### config.mk
export PLATFORM = asap7
export DESIGN_NAME = compressor3_sched
export DESIGN_NICKNAME = d
export VERILOG_FILES = /design/src/rtl/compressor3_pkg.sv /design/src/rtl/mp_combine3.sv /design/src/rtl/compressor3_sched.sv
export SDC_FILE = /design/constraint.sdc
export NUM_CORES = 1
export LEC_CHECK = 0
export ABC_AREA = 1
export BUFFER_PORTS_ARGS = -buffer_cell BUFx2_ASAP7_75t_R
export CAP_MARGIN = 0
export CELL_PAD_IN_SITES_DETAIL_PLACEMENT = 1
export CELL_PAD_IN_SITES_GLOBAL_PLACEMENT = 1
export CORE_MARGIN = 2.5
export CORE_UTILIZATION = 39
export CORNER = WC
export DETAILED_ROUTE_END_ITERATION = 10
export GPL_ROUTABILITY_DRIVEN = 0
export MAX_ROUTING_LAYER = M5
export PLACE_DENSITY_LB_ADDON = 0.1
export SYNTH_ARGS = -nofsm -noshare
export SYNTH_HDL_FRONTEND = slang
export SYNTH_HIERARCHICAL = 1
export SYNTH_MINIMUM_KEEP_SIZE = 0
export SYNTH_SLANG_ARGS = --single-unit
### constraint.sdc
# times in ps, capacitances in fF
create_clock -name clk -period 760 [get_ports clk]
set_clock_uncertainty 10 [all_clocks]
set_input_delay 76 -clock clk [delete_from_list [all_inputs] [get_ports clk]]
set_output_delay 76 -clock clk [all_outputs]
set_load 2 [all_outputs]
### src/rtl/compressor3_pkg.sv
// Shared types and constants for the max-plus compressor sequencer.
// Operand value 0 is max-plus -inf, the identity for both max and saturating add.
package compressor3_pkg;

  typedef enum logic [1:0] {
    IDLE   = 2'd0,
    FILL   = 2'd1,
    REDUCE = 2'd2,
    OUT    = 2'd3
  } state_e;

  localparam logic OP_MAX = 1'b0;
  localparam logic OP_ADD = 1'b1;

  localparam int unsigned MP_NEG_INF = 0;

endpackage

### src/rtl/mp_combine3.sv
// Combinational 3-input max-plus combiner: max(a,b,c) or saturating a+b+c.
// Kept as its own block so it can later be swapped for the shared compressor datapath.
module mp_combine3
  import compressor3_pkg::*;
#(
  parameter int W = 8
) (
  input  logic [W-1:0] a,
  input  logic [W-1:0] b,
  input  logic [W-1:0] c,
  input  logic         op,
  output logic [W-1:0] y,
  output logic         ovf
);

  logic [W+1:0] sum_w;
  logic [W-1:0] max_ab;
  logic [W-1:0] max_abc;

  always_comb begin
    sum_w   = {2'b00, a} + {2'b00, b} + {2'b00, c};
    max_ab  = (a > b) ? a : b;
    max_abc = (max_ab > c) ? max_ab : c;
    y       = max_abc;
    ovf     = 1'b0;
    if (op == OP_ADD) begin
      ovf = |sum_w[W+1:W];
      y   = ovf ? {W{1'b1}} : sum_w[W-1:0];
    end
  end

endmodule

### src/rtl/compressor3_sched.sv
// Packet sequencer feeding a 3-input max-plus combiner two operands per pass,
// with the running accumulator as the third input.
module compressor3_sched
  import compressor3_pkg::*;
#(
  parameter int W  = 8,
  parameter int CW = 8
) (
  input  logic          clk,
  input  logic          rst_n,
  input  logic          in_valid,
  output logic          in_ready,
  input  logic [W-1:0]  in_data,
  input  logic          in_last,
  input  logic          op_sel,
  output logic          res_valid,
  input  logic          res_ready,
  output logic [W-1:0]  res_data,
  output logic [CW-1:0] res_count,
  output logic          res_sat
);

  localparam logic [W-1:0]  NEG_INF = W'(MP_NEG_INF);
  localparam logic [CW-1:0] CNT_MAX = {CW{1'b1}};

  state_e        state_q, state_d;
  logic          in_ready_q, in_ready_d;
  logic          res_valid_q, res_valid_d;
  logic [W-1:0]  acc_q, acc_d;
  logic [W-1:0]  s1_q, s1_d;
  logic [W-1:0]  s2_q, s2_d;
  logic [1:0]    slot_q, slot_d;
  logic          op_q, op_d;
  logic [CW-1:0] cnt_q, cnt_d;
  logic          sat_q, sat_d;
  logic          last_q, last_d;

  logic          accept;
  logic [W-1:0]  comb_y;
  logic          comb_ovf;

  mp_combine3 #(.W(W)) u_combine (
    .a   (acc_q),
    .b   (s1_q),
    .c   (s2_q),
    .op  (op_q),
    .y   (comb_y),
    .ovf (comb_ovf)
  );

  assign accept = in_valid && in_ready_q;

  always_comb begin
    state_d = state_q;
    acc_d   = acc_q;
    s1_d    = s1_q;
    s2_d    = s2_q;
    slot_d  = slot_q;
    op_d    = op_q;
    cnt_d   = cnt_q;
    sat_d   = sat_q;
    last_d  = last_q;
    case (state_q)
      IDLE: begin
        if (accept) begin
          acc_d   = NEG_INF;
          s1_d    = in_data;
          s2_d    = NEG_INF;
          slot_d  = 2'd1;
          op_d    = op_sel;
          cnt_d   = CW'(1);
          sat_d   = 1'b0;
          last_d  = in_last;
          state_d = in_last ? REDUCE : FILL;
        end
      end
      FILL: begin
        if (accept) begin
          cnt_d  = (cnt_q == CNT_MAX) ? cnt_q : cnt_q + CW'(1);
          last_d = in_last;
          if (slot_q == 2'd0) begin
            s1_d   = in_data;
            slot_d = 2'd1;
          end else begin
            s2_d   = in_data;
            slot_d = 2'd2;
          end
          if (slot_q != 2'd0 || in_last) state_d = REDUCE;
        end
      end
      REDUCE: begin
        // Unfilled slots are still NEG_INF, so a partial final pass needs no special case.
        acc_d   = comb_y;
        sat_d   = sat_q | comb_ovf;
        s1_d    = NEG_INF;
        s2_d    = NEG_INF;
        slot_d  = 2'd0;
        state_d = last_q ? OUT : FILL;
      end
      OUT: begin
        if (res_ready) state_d = IDLE;
      end
      default: state_d = IDLE;
    endcase
    in_ready_d  = (state_d == IDLE) || (state_d == FILL);
    res_valid_d = (state_d == OUT);
  end

  always_ff @(posedge clk or negedge rst_n) begin
    if (!rst_n) begin
      state_q     <= IDLE;
      in_ready_q  <= 1'b1;
      res_valid_q <= 1'b0;
      acc_q       <= NEG_INF;
      s1_q        <= NEG_INF;
      s2_q        <= NEG_INF;
      slot_q      <= 2'd0;
      op_q        <= OP_MAX;
      cnt_q       <= '0;
      sat_q       <= 1'b0;
      last_q      <= 1'b0;
    end else begin
      state_q     <= state_d;
      in_ready_q  <= in_ready_d;
      res_valid_q <= res_valid_d;
      acc_q       <= acc_d;
      s1_q        <= s1_d;
      s2_q        <= s2_d;
      slot_q      <= slot_d;
      op_q        <= op_d;
      cnt_q       <= cnt_d;
      sat_q       <= sat_d;
      last_q      <= last_d;
    end
  end

  assign in_ready  = in_ready_q;
  assign res_valid = res_valid_q;
  assign res_data  = acc_q;
  assign res_count = cnt_q;
  assign res_sat   = sat_q;

endmodule

==> results of run 1 <==
-- cell usage after synthesis (2+ instances only) --
master	n
AND3x1	4
AOI21x1	33
FAx1	13
INVx4	2
NAND2x2	7
NAND2x1	64
OAI21x1	73
XOR2x2	4
XNOR2x2	2
AO21x1	15
OAI22x1	8
INVx1	78
AO22x1	8
XNOR2x1	4
XOR2x1	2
AND2x2	8
DFFASRHQNx1	41
BUFx2	4
OA21x2	3
AOI211x1	6
NOR2x1	40
INVx2	13
NOR2x2	7
NOR3x1	5
NAND3x1	4
BUFx6f	6
-- flip-flops by register name, summed over array words and instances, names as in the netlist --
register	count
res_sat	1
in_ready	1
state_q	2
s1_q	8
res_valid	1
op_q	1
last_q	1
slot_q	2
res_count	8
res_data	8
s2_q	8
-- critical path, delay by kind of cell, from the launching register on --
family | cells | cell delay, ps
compound gates | 5 | 145
buf+inv | 4 | 154
xor+xnor | 1 | 35
flops | 1 | 103
simple gates | 9 | 268
-- worst max-delay path by stage --
stage	to	slack, ps	cells past startpoint
2_1_floorplan	res_data[5]	2	14
3_3_place_gp	res_data[6]	-27	12
3_5_place_dp	res_data[6]	-27	12
4_1_cts	res_data[6]	1	16
5_1_grt	res_data[3]	-25	14
6_report	res_data[2]	14	19
-- cells by family (layout without fill, tap and decap cells) --
group | Yosys count | in the layout
and+or+nand+nor | 140 | 141
other | 1 | 41
AOI/OAI and AO/OA | 146 | 146
adders and majority gates | 13 | 13
DFF | 41 | 41
xor gates and xnor gates | 12 | 12
buffers and inverters | 107 | 170
-- metal layers --
layer,up-vias,GRT usage [%],wire length [µm]
M1,1587,-,-
M2,2357,12.6,546
M3,107,11.4,671
M4,24,1.48,66
M5,0,1.40,36
M6,0,-,0
M7,-,-,0
-- final cells by class --
class	instances	share of cell area (%)
well taps	88	3.88
clock inverters	1	0.110
inverters	94	6.83
flip-flops and latches	41	23.5
clock buffers	6	1.08
repair buffers	69	7.78
multi-input cells	312	54.1
tie cells	41	2.71
-- metrics by stage --
step	util, %	setup TNS (ps)	worst slack (ps)	instance area [µm²]
after floorplan	-	0	1.61	59.0
after global placement	45.2	-171	-27.5	64.7
after detailed placement	45.2	-163	-26.8	64.7
after CTS	46.0	0	1.34	65.8
after global routing	46.2	-148	-25.5	66.1
final	46.2	0	14.4	66.1
-- what timing repair did --
| action | 4_1_cts | 5_1_grt |
|---|---|---|
| cloned | 1 | 0 |
| resized for setup | 5 | 5 |
| pin swaps | 6 | 6 |
| setup buffers | 1 | 3 |
| endpoints found under the hold margin | 16 | 0 |
| setup endpoints to repair | 8 | 8 |
| hold buffers | 1 | 0 |
==> run_results.csv, run 1 <==
group,metric,value,unit
outcome,outcome,"completed",
critical_path,critPathKind,"flop to flop",
yosys,postSynthRegisterBits,41,
final_layout,drive_gt1_share,23.2,%
critical_path,rr_endpoint,"res_data[2]",
placement,dp_cells,639,
critical_path,crit_arrival,793,ps
flow_run,cap_violations,0,
global_routing,gr-total-overflow,0,
route,post_drt_wl_per_cell,2.03,µm
critical_path,start_kind,"flop",
final_layout,area_delta_synth_final,15.5,%
route,drtIter0Drc,68,
sta,fin_crit_sh,98.1,%
route,dr.pass1.iters,4,
hold_path,hold_end,"s1_q[7]",
yosys,postSynthCellCount,460,
sta,final-max-slew-violation-count,0,
sta,tightest_slew,169,ps
route,routed_via_density,6.25,
die,io_pins,33,
sta,setup_viol,0,
hold_path,hp-start,"in_data[7]",
die,start_util,40.0,%
cts,cts-root-buf,"BUFx4",
final_layout,num-fill-cells,1013,
route,wirelength,1320,µm
sta,whs,6.26,ps
yosys,netlist_area,57.3,µm²
placement,io_buffers,32,
cts,cts_tree,"done",
yosys,synth_compound_area_share,30.1,%
global_routing,grt_use_total,7.26,%
critical_path,r2r_cells,19,
final_layout,area.sequential,15.5,µm²
cts,cts_sinks,41,
critical_path,max_stage_delay,103,ps
die,die_height,17.1,µm
yosys,synthXorXnorAreaFrac,3.51,%
die,fp-row-count,44,
yosys,yosysSeqAreaShare,27.1,%
yosys,synth_simple_gate_area_share,24.0,%
route,drtAntennaViolNets,0,
final_layout,diodes,0,
critical_path,r2r_start,"res_data[1]",
cts,clkTransAtPathRegs,39,ps
final_layout,multi_input_area,35.8,µm²
die,core_area,143,µm²
critical_path,crit_path_start,"res_data[1]",
critical_path,required,807,ps
die,die_x,17.1,µm
final_layout,final_cell_mix,"73 x OAI21x1, 71 x INVx1, 65 x BUFx2",
placement,dp_hpwl,1100,µm
yosys,synthAdderAreaFrac,4.63,%
route,vias,4075,
final_layout,final_common_cell,"OAI21x1",
route,drc,0,
critical_path,crit_path_max_fanout,9,
cts,clock_latency,83,ps
yosys,synth_flop_cell,"DFFASRHQNx1",
cts,cts_buffers,5,
global_routing,grt_max_degree,25,
yosys,synthArstFlopShare,100,%
sta,relSlewSlack,47.1,%
sta,max_clock_freq,1340,MHz
critical_path,slowest_stage,"DFFASRHQNx1",
final_layout,final_cells,652,
global_routing,grt_pass1_wl,2130,µm
critical_path,reg2reg_slack,14,ps
yosys,yosys_warnings,33,
hold_path,hold-path-cell-count,3,
yosys,synth_comb_area_leader,"compound AO/OA/AOI/OAI gates",
final_layout,nNetsFinal,591,
die,die-area,293,µm²
critical_path,worst_setup_path_end_kind,"flop",
sta,rsz0062_at_grt,"yes",
cts,clk_path_buf_depth,2,
yosys,synth_cell_types,32,
critical_path,path_cells,"INVx2 -> BUFx2 -> BUFx3 -> XOR2x1 -> NOR2x1 -> NAND2x2 -> NOR2x2 -> AOI21x1 -> BUFx4f -> NAND2x1 -> AOI21x1 -> NOR2x1 -> AND2x2 -> NAND2x2 -> NOR2x2 -> OAI21x1 -> NAND2x1 -> OAI21x1 -> AO22x1",
hold_path,hold_class,"primary input to flop",
sta,hold_viol,0,
global_routing,grt_pass1_vias,4025,
yosys,syn_area_per_cell,0.125,µm²
yosys,synth_top_area_share,27.1,%
yosys,ys_top_cells_by_area,"DFFASRHQNx1 27%, OAI21x1 15%, NAND2x1 9.8%",
sta,fin_crit,746,ps
yosys,synth_area_leader_cell,"DFFASRHQNx1",
cts,htreeDepth,2,
Power of run 1 is not shown: default switching activity piles up to over one toggle a cycle in this logic, so the estimate is an artifact.
==> run 2, diff against run 1 <==
==> constraint.sdc (replaced) <==
# times in ps, capacitances in fF
create_clock -name clk -period 760 [get_ports clk]
set_clock_uncertainty 10 [all_clocks]
set_input_delay 114 -clock clk [delete_from_list [all_inputs] [get_ports clk]]
set_output_delay 114 -clock clk [all_outputs]
set_load 2 [all_outputs]
==> run_results.csv, run 2 (synthesized netlist as in run 1, its figures left out) <==
group,metric,value,unit
outcome,outcome,"completed",
route,drc,0,
cts,cts_buffers,5,
cts,clock_latency,83,ps
cts,htreeDepth,2,
sta,fin_crit,748,ps
final_layout,final_common_cell,"OAI21x1",
final_layout,diodes,0,
route,routed_via_density,6.26,
route,wirelength,1320,µm
die,die-area,293,µm²
die,io_pins,33,
critical_path,worst_setup_path_end_kind,"flop",
cts,cts-root-buf,"BUFx4",
cts,holdBufCountCts,0,
final_layout,drive_gt1_share,23.1,%
route,dr.pass1.iters,4,
global_routing,grt_use_total,7.26,%
global_routing,grt_max_degree,25,
sta,fin_crit_sh,98.4,%
critical_path,start_kind,"flop",
global_routing,grt_pass1_wl,2130,µm
flow_run,cap_violations,0,
critical_path,critPathKind,"flop to flop",
critical_path,crit_arrival,795,ps
sta,final-max-slew-violation-count,0,
final_layout,final_cells,651,
route,drtIter0Drc,69,
route,post_drt_wl_per_cell,2.03,µm
critical_path,r2r_cells,19,
final_layout,nNetsFinal,590,
die,die_height,17.1,µm
sta,hold_viol,0,
final_layout,area_delta_synth_final,15.3,%
placement,dp_cells,639,
cts,cts_sinks,41,
global_routing,gr-total-overflow,0,
sta,relSlewSlack,47.3,%
route,drtAntennaViolNets,0,
sta,max_clock_freq,1340,MHz
critical_path,crit_path_max_fanout,9,
cts,clkTransAtPathRegs,39,ps
hold_path,hold_class,"primary input to async pin",
cts,clk_path_buf_depth,2,
placement,dp_hpwl,1100,µm
die,start_util,40.0,%
global_routing,grt_pass1_vias,4021,
die,die_x,17.1,µm
critical_path,required,806,ps
route,vias,4078,
sta,rsz0062_at_grt,"yes",
die,core_area,143,µm²
cts,cts_tree,"done",
final_layout,final_cell_mix,"73 x OAI21x1, 71 x INVx1, 64 x NAND2x1, 64 x BUFx2",
sta,tightest_slew,169,ps
placement,io_buffers,32,
die,fp-row-count,44,
sta,setup_viol,0,
run 2: routing by layer:
layer  track usage, %  share of wire, %  wire, µm  vias to the layer above
M5               1.43               2.8        37                        0
M2               12.6                41       548                     2354
M4               1.48               4.9        65                       24
M3               11.4                51       670                      115
M7                  -                 0         0                        -
M6                  -                 0         0                        0
M1                  -                 -         -                     1585
run 2: stage by stage:
| step | util (%) | setup WS (ps) | area (µm²) | TNS (ps) | hold WS (ps) |
|---|---|---|---|---|---|
| 3_3_place_gp | 45.2 | -27.5 | 64.7 | -171 | 71.4 |
| 6_report | 46.2 | 12.0 | 66.1 | 0 | 35.8 |
| 3_5_place_dp | 45.2 | -26.8 | 64.7 | -163 | 71.8 |
| 5_1_grt | 46.2 | -25.5 | 66.1 | -148 | 36.2 |
| 4_1_cts | 46.0 | 1.34 | 65.8 | 0 | 36.1 |
| 2_1_floorplan | - | 1.61 | 59.0 | 0 | 61.2 |
run 2: repair_timing:
action | CTS | global route
setup buffers | 1 | 3
setup endpoints to repair | 8 | 8
pin swaps | 6 | 6
cloned | 1 | 0
gates resized for setup | 5 | 5
run 2: critical path: stages (launching register included):
cell and delay [ps]:
DFFASRHQNx1 102, INVx2 29, BUFx2 41, BUFx3 36, XOR2x1 35, NOR2x1 29
NAND2x2 26, NOR2x2 22, AOI21x1 25, BUFx4f 47, NAND2x1 29, AOI21x1 31
NOR2x1 34, AND2x2 42, NAND2x2 26, NOR2x2 43, OAI21x1 33, NAND2x1 20
OAI21x1 21, AO22x1 35
run 2: final cells by class:
class                   count  area [µm²]
fillers                  1013        77.0
multi-input cells         312        35.8
inverters                  94        4.52
flip-flops and latches     41        15.5
clock buffers               6       0.714
tie cells                  41        1.79
clock inverters             1      0.0729
repair buffers             68        5.07
well taps                  88        2.57
run 2: path summary, 6_finish.rpt:
| path | start | end | slack (ps) |
|---|---|---|---|
| worst max-delay path | res_data[1] | res_data[2] | 12 |
| worst min-delay path | rst_n | s1_q[3] | 36 |
| worst max register to register | res_data[1] | res_data[2] | 12 |
| worst min register to register | slot_q[0] | slot_q[0] | 71 |
| max in group asynchronous | rst_n | s2_q[0] | 542 |
| min in group clk | in_data[7] | s1_q[7] | 45 |
Power of run 2 is left out for the same reason.
==> run 3, diff against run 2 <==
- RECOVER_POWER: unset -> 50
==> run_results.csv, run 3 (synthesized netlist as in run 1, its figures left out) <==
group,metric,value,unit
placement,dp_hpwl,1100,µm
route,drc,0,
placement,dp_cells,639,
final_layout,diodes,0,
final_layout,final_cells,651,
route,routed_via_density,6.28,
cts,clkTransAtPathRegs,38,ps
sta,fin_crit,747,ps
sta,relSlewSlack,41.0,%
sta,final-max-slew-violation-count,0,
sta,hold_viol,0,
cts,clock_latency,82,ps
placement,dp_slack,-26.8,ps
die,fp-row-count,44,
final_layout,post-route-util,46.1,%
cts,cts_tree,"done",
cts,cts_buffers,5,
route,wirelength,1330,µm
critical_path,required,806,ps
global_routing,grt_use_total,7.26,%
final_layout,drive_gt1_share,22.9,%
critical_path,start_kind,"flop",
placement,io_buffers,32,
final_layout,area_delta_synth_final,15.2,%
route,post_drt_wl_per_cell,2.04,µm
sta,fin_ws,13.4,ps
cts,htreeDepth,2,
flow_run,cap_violations,0,
cts,cts_sinks,41,
critical_path,r2r_cells,19,
outcome,outcome,"completed",
critical_path,crit_path_max_fanout,9,
global_routing,grt_max_degree,25,
hold_path,hold_class,"primary input to async pin",
final_layout,final_common_cell,"OAI21x1",
sta,setup_viol,0,
sta,rsz0062_at_grt,"yes",
die,die_height,17.1,µm
route,dr.pass1.iters,4,
route,drtAntennaViolNets,0,
critical_path,crit_arrival,793,ps
die,start_util,40.0,%
sta,tightest_slew,189,ps
cts,clk_path_buf_depth,2,
die,core_area,143,µm²
route,drtIter0Drc,53,
die,io_pins,33,
critical_path,worst_setup_path_end_kind,"flop",
die,die-area,293,µm²
sta,fin_crit_sh,98.2,%
global_routing,grt_pass1_vias,4021,
global_routing,grt_pass1_wl,2130,µm
global_routing,gr-total-overflow,0,
sta,max_clock_freq,1340,MHz
final_layout,final_cell_mix,"73 x OAI21x1, 71 x INVx1, 64 x NAND2x1, 64 x BUFx2",
sta,tns,0,ps
route,vias,4087,
critical_path,critPathKind,"flop to flop",
cts,cts-root-buf,"BUFx4",
die,die_x,17.1,µm
final_layout,nNetsFinal,590,
## run 3: cell types whose count changed in the layout (fill, tap and decap cells not counted)
cell    previous run  this run
NOR2x1            40        41
NOR2x2             8         7
## run 3: per-stage QoR
step	hold WS [ps]	area [µm²]
2_1_floorplan	61.2	59.0
3_3_place_gp	71.4	64.7
3_5_place_dp	71.8	64.7
4_1_cts	36.1	65.8
5_1_grt	36.2	66.0
6_report	36.9	66.0
## run 3: path summary, 6_finish.rpt
kind	startpoint	end	slack [ps]
max in group asynchronous	rst_n	s2_q[0]	540
max reg2reg	res_data[1]	res_data[2]	13
min in group clk	in_data[7]	s1_q[7]	45
min reg2reg	slot_q[0]	slot_q[0]	71
min	rst_n	s1_q[2]	37
max	res_data[1]	res_data[2]	13
## run 3: repair_timing
action / 4_1_cts / 5_1_grt
cloned: 1 / 0
setup endpoints to repair: 8 / 8
hold buffers: 0 / 0
setup buffers: 1 / 3
pin swaps: 6 / 6
gates resized for setup: 5 / 5
## run 3: area by class of cell
| type | count | area (µm²) |
|---|---|---|
| Fill cell | 1013 | 77.0 |
| Multi-Input combinational cell | 312 | 35.7 |
| Sequential cell | 41 | 15.5 |
| Timing Repair Buffer | 68 | 5.07 |
| Inverter | 94 | 4.52 |
| Tap cell | 88 | 2.57 |
| Tie cell | 41 | 1.79 |
| Clock buffer | 6 | 0.714 |
| Clock inverter | 1 | 0.0729 |
## run 3: metal layers
metal | vias to the layer above | wire length (µm) | track usage, %
M4 | 24 | 67 | 1.48
M5 | 0 | 37 | 1.43
M6 | 0 | 0 | -
M7 | - | 0 | -
M3 | 110 | 671 | 11.4
M2 | 2368 | 548 | 12.6
M1 | 1585 | - | -
## run 3: critical path, stage by stage (launching register included)
cell         delay (ps)
DFFASRHQNx1         102
INVx2                29
BUFx2                41
BUFx3                36
XOR2x1               35
NOR2x1               29
NAND2x2              26
NOR2x2               22
AOI21x1              25
BUFx4f               47
NAND2x1              28
AOI21x1              31
NOR2x1               33
AND2x2               42
NAND2x2              26
NOR2x2               43
OAI21x1              33
NAND2x1              20
OAI21x1              21
AO22x1               35
Power of run 3 is left out for the same reason.
